<file path="src/rtl/pfm_pred_arb.sv">
`default_nettype none
// ============================================================================
// Module      : pfm_pred_arb
// Description : Prefetch prediction arbiter. Collects predictions from NREQ
//               independent prediction engines and schedules them onto the
//               single prefetch-monitor-to-core prediction channel.
//               Round-robin selection over the enabled, valid sources, a
//               programmable minimum gap between grants, and a 2-entry output
//               buffer that isolates the downstream retry from the upstream
//               retries.
// Revision    : 1.0 - initial release
// ----------------------------------------------------------------------------
// Ports
//   clk          in   1            rising-edge clock for all state
//   reset        in   1            asynchronous, active-low reset
//   req_data     in   NREQ*DATA_W  source i payload at [i*DATA_W +: DATA_W]
//   req_valid    in   NREQ         per-source valid
//   req_retry    out  NREQ         per-source retry (1 = not accepted)
//   cfg_enable   in   NREQ         per-source enable mask
//   cfg_min_gap  in   GAP_W        idle cycles forced between grants
//   pred_data    out  DATA_W       payload of the buffer head
//   pred_src     out  clog2(NREQ)  source index of the buffer head
//   pred_valid   out  1            buffer non-empty
//   pred_retry   in   1            downstream retry
// ============================================================================
module pfm_pred_arb #(
    parameter int NREQ   = 4,
    parameter int DATA_W = 64,
    parameter int GAP_W  = 4
) (
    input  logic                      clk,
    input  logic                      reset,
    input  logic [NREQ*DATA_W-1:0]    req_data,
    input  logic [NREQ-1:0]           req_valid,
    output logic [NREQ-1:0]           req_retry,
    input  logic [NREQ-1:0]           cfg_enable,
    input  logic [GAP_W-1:0]          cfg_min_gap,
    output logic [DATA_W-1:0]         pred_data,
    output logic [$clog2(NREQ)-1:0]   pred_src,
    output logic                      pred_valid,
    input  logic                      pred_retry
);

    localparam int                   C_SRC_W   = $clog2(NREQ);
    localparam logic [C_SRC_W:0]     C_NREQ    = (C_SRC_W + 1)'(NREQ);
    localparam logic [C_SRC_W-1:0]   C_LAST    = C_SRC_W'(NREQ - 1);
    localparam logic [C_SRC_W-1:0]   C_SRC_ONE = C_SRC_W'(1);
    localparam logic [GAP_W-1:0]     C_GAP_ONE = GAP_W'(1);
    localparam logic [1:0]           C_FULL    = 2'd2;

    // ------------------------------------------------------------------------
    // Registered state
    // ------------------------------------------------------------------------
    logic [C_SRC_W-1:0]  r_rr_ptr;
    logic [GAP_W-1:0]    r_gap_cnt;
    logic [1:0]          r_count;
    logic                r_wr_ptr;
    logic                r_rd_ptr;
    logic [DATA_W-1:0]   r_mem_data [2];
    logic [C_SRC_W-1:0]  r_mem_src  [2];

    // ------------------------------------------------------------------------
    // Combinational signals
    // ------------------------------------------------------------------------
    logic [DATA_W-1:0]   w_req_arr [NREQ];
    logic [NREQ-1:0]     w_cand;
    logic [C_SRC_W:0]    w_scan;
    logic                w_found;
    logic [C_SRC_W-1:0]  w_gnt_idx;
    logic                w_can_arb;
    logic                w_grant;
    logic [NREQ-1:0]     w_gnt_oh;
    logic                w_push;
    logic                w_pop;

    generate
        for (genvar gi = 0; gi < NREQ; gi++) begin : g_unpack
            assign w_req_arr[gi] = req_data[gi*DATA_W +: DATA_W];
        end
    endgenerate

    // Disabling a source removes it from the candidate set in the same cycle.
    assign w_cand = req_valid & cfg_enable;

    // Arbitration only looks at registered state (count, gap counter), so the
    // downstream retry never reaches the upstream retries combinationally.
    // A full buffer blocks the grant even if the head pops this cycle.
    assign w_can_arb = (r_count != C_FULL) && (r_gap_cnt == '0);

    // Round-robin scan starting at r_rr_ptr, wrapping modulo NREQ. The scan
    // index is one bit wider so the sum of pointer and offset cannot overflow
    // before the wrap correction.
    always_comb begin
        w_found   = 1'b0;
        w_gnt_idx = '0;
        w_scan    = '0;
        for (int k = 0; k < NREQ; k++) begin
            w_scan = {1'b0, r_rr_ptr} + (C_SRC_W + 1)'(k);
            if (w_scan >= C_NREQ) begin
                w_scan = w_scan - C_NREQ;
            end
            if (!w_found && w_cand[w_scan[C_SRC_W-1:0]]) begin
                w_found   = 1'b1;
                w_gnt_idx = w_scan[C_SRC_W-1:0];
            end
        end
    end

    assign w_grant = w_can_arb && w_found;

    always_comb begin
        w_gnt_oh = '0;
        if (w_grant) begin
            w_gnt_oh[w_gnt_idx] = 1'b1;
        end
    end

    // While reset is held every source is refused, regardless of what the
    // (reset-valued) arbitration state would otherwise select.
    assign req_retry = reset ? ~w_gnt_oh : '1;

    assign w_push = w_grant;
    assign w_pop  = (r_count != 2'd0) && !pred_retry;

    // ------------------------------------------------------------------------
    // Arbitration state: round-robin pointer and minimum-gap counter
    // ------------------------------------------------------------------------
    always_ff @(posedge clk or negedge reset) begin
        if (!reset) begin
            r_rr_ptr  <= '0;
            r_gap_cnt <= '0;
        end else begin
            if (w_grant) begin
                r_rr_ptr  <= (w_gnt_idx == C_LAST) ? '0 : (w_gnt_idx + C_SRC_ONE);
                r_gap_cnt <= cfg_min_gap;
            end else if (r_gap_cnt != '0) begin
                r_gap_cnt <= r_gap_cnt - C_GAP_ONE;
            end
        end
    end

    // ------------------------------------------------------------------------
    // 2-entry output FIFO. Separate read/write pointers let a push and a pop
    // in the same cycle touch different slots, which preserves ordering.
    // ------------------------------------------------------------------------
    always_ff @(posedge clk or negedge reset) begin
        if (!reset) begin
            r_count  <= 2'd0;
            r_wr_ptr <= 1'b0;
            r_rd_ptr <= 1'b0;
            for (int i = 0; i < 2; i++) begin
                r_mem_data[i] <= '0;
                r_mem_src[i]  <= '0;
            end
        end else begin
            if (w_push) begin
                r_mem_data[r_wr_ptr] <= w_req_arr[w_gnt_idx];
                r_mem_src[r_wr_ptr]  <= w_gnt_idx;
                r_wr_ptr             <= ~r_wr_ptr;
            end
            if (w_pop) begin
                r_rd_ptr <= ~r_rd_ptr;
            end
            case ({w_push, w_pop})
                2'b10:   r_count <= r_count + 2'd1;
                2'b01:   r_count <= r_count - 2'd1;
                default: r_count <= r_count;
            endcase
        end
    end

    assign pred_valid = (r_count != 2'd0);
    assign pred_data  = r_mem_data[r_rd_ptr];
    assign pred_src   = r_mem_src[r_rd_ptr];

endmodule
`default_nettype wire

</file>
<file path="config.mk">
export PLATFORM = asap7
export DESIGN_NAME = pfm_pred_arb
export DESIGN_NICKNAME = d
export VERILOG_FILES = /design/src/rtl/pfm_pred_arb.sv
export SDC_FILE = /design/constraint.sdc
export NUM_CORES = 1
export LEC_CHECK = 0
export ABC_CLOCK_PERIOD_IN_PS = 370
export BUFFER_PORTS_ARGS = -buffer_cell BUFx2_ASAP7_75t_R
export CAP_MARGIN = 30
export CORE_AREA = 3 3 26.9 27.1
export CORNER = TC
export CTS_BUF_LIST = BUFx8_ASAP7_75t_R
export CTS_CLUSTER_DIAMETER = 25
export DETAILED_ROUTE_END_ITERATION = 16
export DIE_AREA = 0 0 29.9 30.1
export HOLD_SLACK_MARGIN = 12.0
export PLACE_DENSITY = 0.57
export SLEW_MARGIN = 30
export SYNTH_ARGS = -nofsm -noshare
export SYNTH_HDL_FRONTEND = slang
export SYNTH_SLANG_ARGS = --single-unit
</file>
<file path="constraint.sdc">
# times in ps, capacitances in fF
create_clock -name clk -period 370 [get_ports clk]
set_input_delay 37 -clock clk [delete_from_list [all_inputs] [get_ports clk]]
set_output_delay 37 -clock clk [all_outputs]
set_load 0.5 [all_outputs]
</file>
# Word level (Yosys, flattened, before mapping)
# Cells that the tools add are included.
[word_totals]
elab_cells = 105
ff_bits = 142
output_inout_bits = 71
[classes]
n_lt_le_gt_ge = 14
bitwise = 7
addsub = 11
reduce_logical = 17
n_mux = 43
n_eq_ne = 4
[op_table]
columns = ["operator", "count"]
rows = [
  ["64-bit two-way mux", 6],
  ["64-bit binary-select mux with 2-bit select", 1],
  ["128-bit bitwise mux", 1],
  ["64-bit demux with 1-bit select", 1],
  ["2-bit two-way mux", 13],
  ["4-bit two-way mux", 4],
  ["2-bit by 3-bit less-than comparator with 1-bit output (second input constant)", 5],
  ["3-bit greater-or-equal comparator (second input constant)", 4],
  ["2-bit by 1-bit subtractor with 2-bit output (second input constant)", 5],
  ["1-bit two-way mux", 9],
  ["1-bit binary-select mux with 2-bit select", 4],
  ["1-bit logical AND", 8],
  ["2-bit by 2-bit adder with 3-bit output (second input constant)", 2],
  ["2-bit nonzero test", 3],
  ["2-bit by 1-bit adder with 2-bit output (second input constant)", 2],
  ["4-bit AND", 1],
  ["4-bit bitwise mux", 1],
  ["2-bit equality test (second input constant)", 2],
  ["2-bit greater-or-equal comparator (second input constant)", 2],
  ["1-bit logical NOT", 4],
  ["4-bit logical NOT", 1],
  ["1-bit inverter with 2-bit output", 2],
  ["4-bit inverter", 1],
  ["2-bit case mux with 2 select lines", 1],
  ["12 further kinds", 13],
]

# Logic depth before layout (Yosys ltp)
# Gate-level depths: netlist of run 1.
[depth]
depth_word = 21
depth_mapped = 9
depth_no_buf = 6

# Worst setup path after synthesis of run 1
# No wires, ideal clock.
[synth_path]
path_type = "register to register"
startpoint = "reg r_gap_cnt[0]"
endpoint = "reg r_mem_data[10] (netlist bit)"
setup_slack_ps = 47.7
setup_time_ps = 18.8
period_less_slack_ps = 322.3
n_path_buf = 3
stages_incl_launch_ff = 10
arrival_time_ps = 303.5
cell_sequence = "DFFASRHQNx1 -> AND3x1 -> AND2x2 -> NAND2x1 -> OR2x2 -> BUFx3 -> BUFx3 -> BUFx3 -> NAND2x1 -> OA21x2"
[synth_via]
elab_chain_len = 3
[synth_lines]
columns = ["element", "line_no", "rtl"]
rows = [
  ["start: declaration", "55", "logic [GAP_W-1:0] r_gap_cnt;"],
  ["start signal: assignment", "135", "r_gap_cnt <= cfg_min_gap;"],
  ["start signal: assignment", "137", "r_gap_cnt <= r_gap_cnt - C_GAP_ONE;"],
  ["4-bit logical NOT", "88", "assign w_can_arb = (r_count != C_FULL) && (r_gap_cnt == '0);"],
  ["1-bit logical AND", "88", ""],
  ["1-bit logical AND", "109", "assign w_grant = w_can_arb && w_found;"],
  ["end signal: indexed assignment", "157", "r_mem_data[r_wr_ptr] <= w_req_arr[w_gnt_idx];"],
  ["end: declaration", "59", "logic [DATA_W-1:0] r_mem_data [2];"],
]
# No other way between the ends.
# A chain may end at the register's enable or synchronous reset.

# Final worst setup path of run 1
[layout_path]
startpoint = "reg r_rr_ptr[0]"
endpoint = "reg r_mem_data[45] (netlist bit)"
[layout_via]
elab_chain_len = 19
word_cells_on_any_way = 43
cone_classes = "add/sub: 7; order compare: 4; mux: 24; bitwise: 1; reduce/logical: 7"
[layout_lines]
columns = ["element", "line_no", "rtl"]
rows = [
  ["start: declaration", "54", "logic [C_SRC_W-1:0] r_rr_ptr;"],
  ["start signal: assignment", "134", "r_rr_ptr <= (w_gnt_idx == C_LAST) ? '0 : (w_gnt_idx + C_SRC_ONE);"],
  ["branches (longest 19 deep; another with 2-bit by 1-bit adder with 3-bit output)", "n/a", ""],
]
# Parallel ways; which one is timed is not known. The select of a mux whose other input is x is not followed.

==> results of run 1 <==
[report_power, final]
part / switching (µW) / total, µW / internal (µW) / leakage (µW)
clock: 182 / 359 / 177 / 0.00527
combinational: 774 / 1690 / 916 / 0.107
sequential: 159 / 915 / 756 / 0.0274
[state kept, by name, summed over array words and instances (netlist names)]
| register | flops |
|---|---|
| r_rd_ptr | 1 |
| r_mem_data | 128 |
| r_gap_cnt | 4 |
| r_wr_ptr | 1 |
| r_count | 2 |
| r_mem_src | 4 |
| r_rr_ptr | 2 |
[final timing paths]
path / startpoint / cells after the start / end / slack [ps]
setup / recovery: r_rr_ptr[0] / 9 / r_mem_data[45] / 11
hold / removal: cfg_min_gap[3] / 4 / r_gap_cnt[3] / 19
setup reg to reg: r_rr_ptr[0] / 9 / r_mem_data[45] / 11
hold reg to reg: r_mem_data[3] / 2 / r_mem_data[3] / 70
max in group asynchronous: reset / 3 / r_mem_data[6] / 281
min in group asynchronous: reset / 3 / r_rr_ptr[0] / 26
[final cells by class]
type | count | area, µm² | share of cell area (%)
clock inverters | 14 | 0.962 | 0.533
well taps | 176 | 5.13 | 2.84
tie cells | 142 | 6.21 | 3.44
flip-flops and latches | 142 | 53.8 | 29.8
multi-input cells | 772 | 75.3 | 41.7
clock buffers | 18 | 3.15 | 1.74
inverters | 72 | 3.15 | 1.74
repair buffers | 410 | 32.9 | 18.2
[cells in the final DEF, fill, tap and decap left out, drive strengths merged]
| cell type | n |
|---|---|
| BUF | 428 |
| NAND2 | 203 |
| OA21 | 199 |
| DFFASRHQN | 142 |
| TIEHI | 142 |
| OR3 | 133 |
| OA211 | 129 |
| INV | 86 |
| AO21 | 74 |
| AND3 | 6 |
| AND2 | 5 |
| XNOR2 | 5 |
| OAI21 | 3 |
| AND4 | 2 |
| NOR2 | 2 |
| AO22 | 2 |
| AO221 | 1 |
| NAND3 | 1 |
| AOI211 | 1 |
| OA22 | 1 |
| NOR3 | 1 |
| OR2 | 1 |
| AOI21 | 1 |
| OR4 | 1 |
| XOR2 | 1 |
[kinds of logic after synthesis]
family                    share of synthesized area [%]
buffers and inverters                              8.36
other                                            0.0310
AOI/OAI and AO/OA                                  30.5
DFF                                                38.2
and+or+nand+nor                                    22.2
xor gates and xnor gates                          0.683
[stage by stage]
| stage | util (%) | instance area (µm²) | hold slack, ps |
|---|---|---|---|
| after global routing | 31.9 | 181 | 13.4 |
| after detailed placement | 30.8 | 174 | 56.4 |
| after global placement | 30.8 | 174 | 56.1 |
| final | 31.9 | 181 | 19.4 |
| after floorplan | - | 147 | 15.8 |
| after CTS | 31.7 | 180 | 14.1 |
[metal layers]
layer  share of wire [%]  wire length [µm]  vias up
M4                    13               651      263
M6                     0                 0        0
M1                     -                 -     4590
M2                    35              1800     6781
M3                    39              2000      843
M5                    12               623        0
M7                     0                 0        -
[worst max-delay path: stages, from the launching register on]
cell         delay (ps)
DFFASRHQNx1          70
AND4x1               25
AO221x1              36
OR3x2                43
BUFx3                25
BUFx6f               21
BUFx4f               27
OR3x1                32
OA211x2              41
OA21x2               27
[repair_timing]
action | in CTS | in global routing
endpoints found under the setup margin | 4 | 4
hold buffers | 7 | 0
cloned | 1 | 1
pin swaps | 3 | 3
gates resized for setup | 6 | 8
setup buffers | 4 | 6
hold endpoints to repair | 31 | 0
==> results by group, run 1 <==
Floorplan
  – Die Y-Extent: 30.1 µm
  – CORE AREA: ~570 µm²
  – Ports: about 340
  – Initial core utilization: 24.8%
  – Die Footprint: 900 µm²
  – Num rows: a little under 90
  – Die W: 29.9 µm

Pwr
  – Power density over cell area: 16,400 nW/µm²
  – Leak pwr: 0.140 µW
  – Total chip power: about 3000 µW
  – Worst IR Drop VDD: 0.00337 V

Clock network
  – CTS HTree Levels: 4
  – Clock Latency Late Sink: 67 ps
  – CTS max path bufs: 2
  – CTS Sinks: 142
  – Clock transition at path regs: approximately 17 ps
  – Num CTS Buffers: 17
  – Root Driver: BUFx8
  – CTS tree: done

Setup path
  – Worst path required time: 428 ps
  – WS Path Type: reg2reg
  – Critical path capture point type: flip-flop
  – Startpoint Class: flip-flop
  – CP Max Fanout: 16
  – WP data arrival: between 400 and 500 ps

Synth
  – Yosys reg bits: 142
  – Synth async-reset ratio: 100%
  – Sequential share of the synthesized area: between 30% and 40%
  – Mapped Avg Cell Area: between 0.1 and 0.15 µm²
  – Leading area contributor after synthesis: DFFASRHQNx1
  – Ranking of synthesized cells by area: DFFASRHQNx1 (38%), OA21x2 (14%), NAND2x1 (13%), OA211x2 (11%), OR3x1 (8.2%)
  – Synth Flop Type: DFFASRHQNx1
  – Most common cell in the netlist: NAND2x1
  – Top-area cell type share of the netlist area: 38.2%
  – Distinct cells, synth: 28
  – Synth Warn #: 1
  – Mapped Cells: 1,095
  – Post-synth top cells: NAND2x1 (203), OA21x2 (199), DFFASRHQNx1 (142), OR3x1 (132), OA211x2 (129)
  – Synthesized area: 141 µm²

STA
  – Tmin final: 359 ps
  – Final hold vios: 0
  – Max frequency: 2790 MHz
  – Final setup margin: 11.3 ps
  – Skew final: roughly 5.4 ps
  – Final worst-path cycle share: 96.9%
  – Setup repair after global routing missed its margin: yes
  – Tightest Pin Transition: 202 ps
  – Slew Limit Headroom: a little under two fifths
  – Final Max Slew Viols: 0
  – Final setup fails: 0
  – Setup TNS: 0 ps

Route
  – Post-DRT Antenna Nets: 0
  – TritonRoute pass-1 iters: 4
  – DRC: 0
  – Routed len/inst: around 2.9 µm
  – DRT Wirelength: ~5000 µm
  – Initial DRC Count: 248
  – Vias per cell: slightly above 7
  – Vias: approximately 12,000

GRT
  – Largest net degree at the start of global routing: 64
  – Grt M2 use: 13.6%
  – First-pass GRT wire length: about 7100 µm
  – M4 Resource Use GR: 3.50%
  – Top Usage Layer GRT: M2
  – Vias in the first global route: 11,000
  – All-Layer GR Usage: 6.55%
  – GR Util M3: 10.6%
  – GRT Residual Overflow: 0

Final layout
  – Share of cells above drive strength 1: 49.7%
  – Layout area overhead: 28.2%
  – Final std cells w/o fill: 1,746
  – Number of diodes: 0
  – Nets: 1,828
  – # fillers: ~2,700

Place
  – Post-placement cell count: 1,695
  – Port buffer count: 341
  – Post-DP HPWL: roughly 3900 µm
  – Routability cong.: 0.566
  – Pre-CTS setup slack: around 29 ps

Run
  – Number of max-cap violations: 0

Worst hold path
  – Min-Delay Path Class: in2reg

Run status
  – Status: complete, no violations
No activity file was read; power rests on OpenSTA's default activity.
==> run 2: changes to the inputs <==
CELL_PAD_IN_SITES_DETAIL_PLACEMENT = 0   (was default)
CELL_PAD_IN_SITES_GLOBAL_PLACEMENT = 1   (was default)
CORE_AREA = 3 3 21.5 21.7   (was 3 3 26.9 27.1)
DIE_AREA = 0 0 24.5 24.7   (was 0 0 29.9 30.1)
PLACE_DENSITY = 0.95   (was 0.57)
SETUP_SLACK_MARGIN = 2.0   (was default)
==> run 2 against run 1 <==
Against the previous run: the flow now finishes with violations (negative setup slack); power fell by 0.52%; sequential cell count stayed put; fmax decreased by 3.6%; sequential share of layout area grew 0.37 points; critical path depth is 5 lower; routed wire length shrank 10%; count of clock-buffer cells in the layout rose by 2; global-route usage up 2.1 points; die area shrank 33%; worst hold slack worse by 4.0 ps; via count down 1.0%; largest cell class unchanged.
==> results by group, run 2 (synthesis gave the netlist of run 1 again) <==
Final layout
  – Number of diodes: 0 (unchanged)
  – Max reg flops: 128 (unchanged)
  – Final Util: 52.6% (+21 points)
  – Most frequent cells in the layout: BUFx2 (344), NAND2x1 (201), OA21x2 (199)
  – Biggest register: r_mem_data
  – Biggest regs: r_mem_data x128, r_gap_cnt x4, r_mem_src x4
  – # fillers: 1,825 (-32%)
  – Share of cells above drive strength 1: 49.4% (-0.39 points)
  – Layout area overhead: 26.6%
  – Nets: 1,804 (-1.3%)
  – Commonest non-fill, non-tap cell in the layout: BUFx2

Worst hold path
  – Min-Delay Path Class: in2reg
  – Worst hold stages: 4 (unchanged)

Clock network
  – CTS Sinks: 142 (unchanged)
  – Root Driver: BUFx8
  – CTS max path bufs: 2 (unchanged)
  – CTS tree: done
  – CTS HTree Levels: 4 (unchanged)
  – Num CTS Buffers: 17 (unchanged)
  – Clock Latency Late Sink: 65 ps (about the same)
  – Clock transition at path regs: 19 ps (+2 ps)

Setup path
  – Worst reg2reg setup slack: -0.1 ps (-11 ps)
  – CP top delay family: flip-flops
  – Startpoint Class: flip-flop
  – Crit-path slowest cell: DFFASRHQNx1
  – Crit path cell chain: BUFx10 > NAND2x1 > OA21x2 > BUFx2
  – WS Path Type: reg2out
  – Critical path capture point type: primary output
  – R2R depth: 7 (-2)
  – WP data arrival: 335 ps (-81 ps)
  – Buf/Inv on CP: 2 (-1)
  – CP peak stage delay: 70 ps (about the same)
  – Critical Path Stages: 4 (-5)
  – Worst path required time: 333 ps (-95 ps)
  – CP Max Fanout: 77 (+61)

Floorplan
  – Die W: 24.5 µm (-18%)
  – Die Y-Extent: 24.7 µm (-18%)
  – CORE AREA: 339 µm² (-40%)
  – Ports: 342 (unchanged)
  – Num rows: 68 (-23%)
  – Initial core utilization: 41.6% (+17 points)
  – Die Footprint: 605 µm² (-33%)

Route
  – DRC: 0 (unchanged)
  – M4 wire len: 793 µm (+22%)
  – Routed length on M3: 1840 µm (-8.0%)
  – DRT M2 WL: 1300 µm (-28%)
  – Initial DRC Count: 263 (+6.0%)
  – Post-DRT Antenna Nets: 0 (unchanged)
  – DRT Wirelength: 4550 µm (-10%)
  – Vias per cell: 7.34 (+2.7%)
  – Vias: 12,400 (-1.0%)
  – Routed len/inst: 2.71 µm (-6.8%)
  – TritonRoute pass-1 iters: 4 (unchanged)

GRT
  – Vias in the first global route: 11,300 (+2.2%)
  – GRT Residual Overflow: 0 (unchanged)
  – Largest net degree at the start of global routing: 78 (+22%)
  – First-pass GRT wire length: 6490 µm (-9.0%)
  – All-Layer GR Usage: 8.66% (+2.1 points)

STA
  – Max frequency: 2690 MHz (-3.6%)
  – Final setup margin: -2.23 ps (-13.6 ps)
  – Final setup fails: 4 (+4)
  – WHS: 15.5 ps (-3.96 ps)
  – Final hold vios: 0 (unchanged)
  – Setup TNS: -2.56 ps (-2.56 ps)
  – Final worst-path cycle share: 101% (+3.7 points)
  – Final Max Slew Viols: 0 (unchanged)
  – Tightest Pin Transition: 221 ps (+19.4 ps)
  – Slew Limit Headroom: 30.9% (-6.1 points)
  – Skew final: 5.53 ps (+0.138 ps)
  – Tmin final: 372 ps (+13.6 ps)
  – Setup repair after global routing missed its margin: yes

Pwr
  – Power density over cell area: 16,500 nW/µm² (+0.72%)
  – Leak pwr: 0.138 µW (-1.3%)
  – Worst IR Drop VDD: 0.00749 V (+120%)

Run
  – Number of max-cap violations: 0 (unchanged)

Place
  – Pre-CTS setup slack: 20.0 ps (-8.98 ps)
  – Post-DP HPWL: 3450 µm (-11%)
  – Port buffer count: 341 (unchanged)
  – Routability cong.: 0.580 (+2.6%)

Run status
  – Status: finished, violations left
  – Failing checks: negative setup slack
## run 2: cell type report
type	count	area [µm²]	share of cell area, %
Multi-Input combinational cell	772	75.4	42.2
Tap cell	136	3.97	2.22
Sequential cell	142	53.8	30.2
Clock inverter	12	1.47	0.825
Tie cell	142	6.21	3.48
Clock buffer	20	3.50	1.96
Inverter	72	3.15	1.77
Timing Repair Buffer	386	30.9	17.3
## run 2: metal layers
metal  track usage [%]  up-vias  part of all wire [%]
M5                7.29        8                    14
M2                15.7     6517                    28
M3                14.6      970                    40
M7                   0        -                     0
M6                   0        2                     0
M1                   -     4542                     -
M4                5.76      311                    17
## run 2: worst paths after layout
check | start | endpoint
setup / recovery | r_rd_ptr | pred_data[2]
max in group asynchronous | reset | r_mem_data[12]
setup reg to reg | r_gap_cnt[0] | r_mem_data[51]
hold / removal | pred_retry | r_count[1]
min in group asynchronous | reset | r_mem_src[1]
hold reg to reg | r_mem_data[42] | r_mem_data[42]
## run 2: worst register-to-register path, stage delays in order, from the launching register on
cell         delay [ps]
DFFASRHQNx1          73
AND3x1               43
AND2x2               35
NAND2x1              24
OR2x2                42
BUFx10               36
NAND2x1              72
OA21x2               26
## run 2: report_power, final
part | internal, µW | total [µW] | switching (µW)
clock | 203 | 402 | 199
sequential | 755 | 913 | 158
combinational | 887 | 1630 | 747
total | 1840 | 2950 | 1100
## run 2: stage by stage
stage / area (µm²) / power (µW) / instances
after floorplan: 147 / 2200 / 1236
after global placement: 171 / 2510 / 1633
after detailed placement: 171 / 2530 / 1633
after CTS: 177 / 2950 / 1677
after global routing: 178 / 3070 / 1682
final: 178 / 2950 / 1682
## run 2: repair_timing
action	CTS	global route
endpoints found under the setup margin	4	62
hold buffers	6	0
pin swaps	3	4
resized for setup	7	16
hold endpoints to repair	40	0
setup buffers	5	4
cloned	2	1
==> run 3: changes to the inputs <==
CORE_AREA = 3 3 28.3 18.5   (was 3 3 21.5 21.7)
DIE_AREA = 0 0 31.3 21.5   (was 0 0 24.5 24.7)
PLACE_DENSITY = 0.87   (was 0.95)
RECOVER_POWER = 50   (was default)
==> run 3 against run 2 <==
Against the previous run: the run ends with max-slew violations unresolved; global-route usage down 0.65 points; worst hold slack better by 4.2 ps; sequential power about the same; final cell count up 1.1%; sequential share of layout area down 0.35 points; cell area up 1.2%; critical endpoint is now r_mem_data[1]; power up 1.3%.
==> results by group, run 3 (synthesis gave the netlist of run 1 again) <==
Run status
  – Status: finished, violations left
  – Failing checks: max-slew violations

Pwr
  – Worst IR Drop VDD: 0.00574 V (-23%)
  – Sequential power share: 30.6% (-0.4 points)
  – Switching share of power: 37.6% (+0.13 points)
  – Share of power burned in combinational logic: 56.2% (+0.8 points)
  – Power density over cell area: 16,600 nW/µm² (+0.17%)
  – Internal power: 1870 µW (+1.1%)
  – Leak pwr: 0.141 µW (+2.2%)
  – Switching pwr: 1120 µW (+1.7%)
  – Clock power share: 13.2% (-0.4 points)

Clock network
  – Root Driver: BUFx8
  – Clock Latency Late Sink: 65 ps (about the same)
  – Num CTS Buffers: 17 (unchanged)
  – CTS HTree Levels: 4 (unchanged)
  – CTS max path bufs: 2 (unchanged)
  – CTS tree: done
  – Clock transition at path regs: 18 ps (-2 ps)
  – CTS Sinks: 142 (unchanged)

Route
  – M4 wire len: 698 µm (-12%)
  – Vias per cell: 7.41 (+0.92%)
  – TritonRoute pass-1 iters: 4 (unchanged)
  – Vias: 12,600 (+2.1%)
  – Initial DRC Count: 288 (+9.5%)
  – DRT M2 WL: 1580 µm (+22%)
  – Routed len/inst: 2.79 µm (+3.0%)
  – DRT Wirelength: 4740 µm (+4.1%)
  – DRC: 0 (unchanged)
  – Post-DRT Antenna Nets: 0 (unchanged)
  – Routed length on M3: 1860 µm (+0.98%)

Setup path
  – CP peak stage delay: 72 ps (+2 ps)
  – CP Max Fanout: 37 (-52%)
  – Critical Path Stages: 8 (+4)
  – Worst reg2reg setup slack: 3 ps (+3 ps)
  – Buf/Inv on CP: 2 (unchanged)
  – Most frequent cell on the critical path: OA211x2
  – Reg-to-Reg Start: r_rr_ptr[0]
  – Crit-path slowest cell: DFFASRHQNx1
  – Worst path required time: 428 ps (+95 ps)
  – WS Path Type: reg2reg
  – R2R depth: 8 (+1)
  – Critical path capture point type: flip-flop
  – CP top delay family: compound AO/OA/AOI/OAI gates
  – Startpoint Class: flip-flop
  – RR Endpoint: r_mem_data[1]
  – Crit path cell chain: BUFx3 > NAND3x1 > OA211x2 > BUFx3 > OA211x2 > AO21x1 > OA211x2 > OA21x2
  – WP data arrival: 425 ps (+90 ps)

Place
  – Post-DP HPWL: 3580 µm (+3.9%)
  – Port buffer count: 341 (unchanged)
  – Routability cong.: 0.558 (-3.8%)
  – Post-placement cell count: 1,644 (+0.67%)

Final layout
  – Final std cells w/o fill: 1,701 (+1.1%)
  – Nets: 1,818 (+0.78%)
  – Biggest register: r_mem_data
  – Layout area overhead: 28.1%
  – Most frequent cells in the layout: BUFx2 (348), NAND2x1 (203), OA21x2 (199)
  – Biggest regs: r_mem_data x128, r_gap_cnt x4, r_mem_src x4
  – Number of diodes: 0 (unchanged)
  – Max reg flops: 128 (unchanged)
  – Share of cells above drive strength 1: 49.7% (+0.39 points)
  – Commonest non-fill, non-tap cell in the layout: BUFx2

STA
  – Final worst-path cycle share: 99.3% (-1.3 points)
  – Skew final: 4.90 ps (-0.633 ps)
  – Final Max Slew Viols: 66 (+66)
  – Tightest Pin Transition: 366 ps (+145 ps)
  – Tmin final: 367 ps (-4.79 ps)
  – Max frequency: 2720 MHz (+1.3%)
  – Final hold vios: 0 (unchanged)
  – Setup repair after global routing missed its margin: yes
  – WHS: 19.7 ps (+4.24 ps)
  – Slew Limit Headroom: -14.3% (-45 points)
  – Final setup fails: 0 (-4)

Floorplan
  – Initial core utilization: 36.9% (-4.7 points)
  – Ports: 342 (unchanged)
  – Die Footprint: 673 µm² (+11%)
  – Num rows: 56 (-18%)
  – Die Y-Extent: 21.5 µm (-13%)
  – Die W: 31.3 µm (+28%)
  – CORE AREA: 382 µm² (+13%)

GRT
  – GRT Residual Overflow: 0 (unchanged)
  – Largest net degree at the start of global routing: 68 (-13%)
  – All-Layer GR Usage: 8.01% (-0.65 points)
  – Vias in the first global route: 11,200 (-0.81%)
  – First-pass GRT wire length: 6640 µm (+2.2%)

Worst hold path
  – Hold Crit Start: cfg_min_gap[0]
  – Worst Hold End: r_gap_cnt[0]
  – Worst hold stages: 4 (unchanged)
  – Min-Delay Path Class: in2reg

Run
  – Number of max-cap violations: 0 (unchanged)
-- run 3: final cells by class --
cell class | instances | area, µm²
clock inverter | 13 | 1.91
clock buffer | 19 | 3.32
inverter | 72 | 3.16
tap | 141 | 4.11
multi-input combinational | 772 | 75.3
sequential | 142 | 53.8
tie | 142 | 6.21
fill | 1992 | 202
timing repair buffer | 400 | 32.7
-- run 3: per-stage QoR --
step	worst slack [ps]	area, µm²	setup TNS, ps	utilization (%)	total power (µW)
after CTS	2.89	179	0	46.9	2980
after global routing	-3.61	181	-11.2	47.2	3110
after global placement	36.1	172	0	45.1	2540
after detailed placement	28.5	172	0	45.1	2560
final	2.57	181	0	47.2	2990
after floorplan	47.7	147	0	-	2200
-- run 3: layer usage --
layer	part of all wire (%)	track usage, %	vias to the layer above
M4	15	4.62	299
M5	13	6.00	2
M2	33	16.4	6775
M1	-	-	4570
M6	0	0	0
M7	0	0	-
M3	39	13.1	958
-- run 3: worst max path at each step --
stage / end / slack [ps] / start
floorplan: r_mem_data[10] / 48 / r_gap_cnt[0]
global placement: r_mem_data[1] / 36 / r_rr_ptr[0]
detailed placement: r_mem_data[14] / 29 / r_rr_ptr[0]
CTS: req_retry[0] / 3 / r_rr_ptr[0]
global route: r_mem_data[124] / -4 / r_rr_ptr[0]
finish: r_mem_data[1] / 3 / r_rr_ptr[0]
-- run 3: worst reg2reg max path, delay by kind of cell (launching register included) --
family / cells / stage delay (ps)
compound gates: 5 / 211
flops: 1 / 72
buf+inv: 2 / 69
simple gates: 1 / 8
-- run 3: timing repair --
action                                 in CTS  in global routing
setup buffers                               6                  8
endpoints found under the hold margin      25                  0
setup endpoints to repair                   4                 26
hold buffers                                7                  0
cloned                                      1                  3
resized for setup                           5                  6
pin swaps                                   1                  8
-- run 3: power groups by stage --
stage	clock [µW]	combinational, µW	sequential [µW]
2_1_floorplan	0	1290	906
5_1_grt	412	1770	926
3_5_place_dp	0	1630	925
3_3_place_gp	0	1620	923
4_1_cts	399	1660	914
6_report	394	1680	914
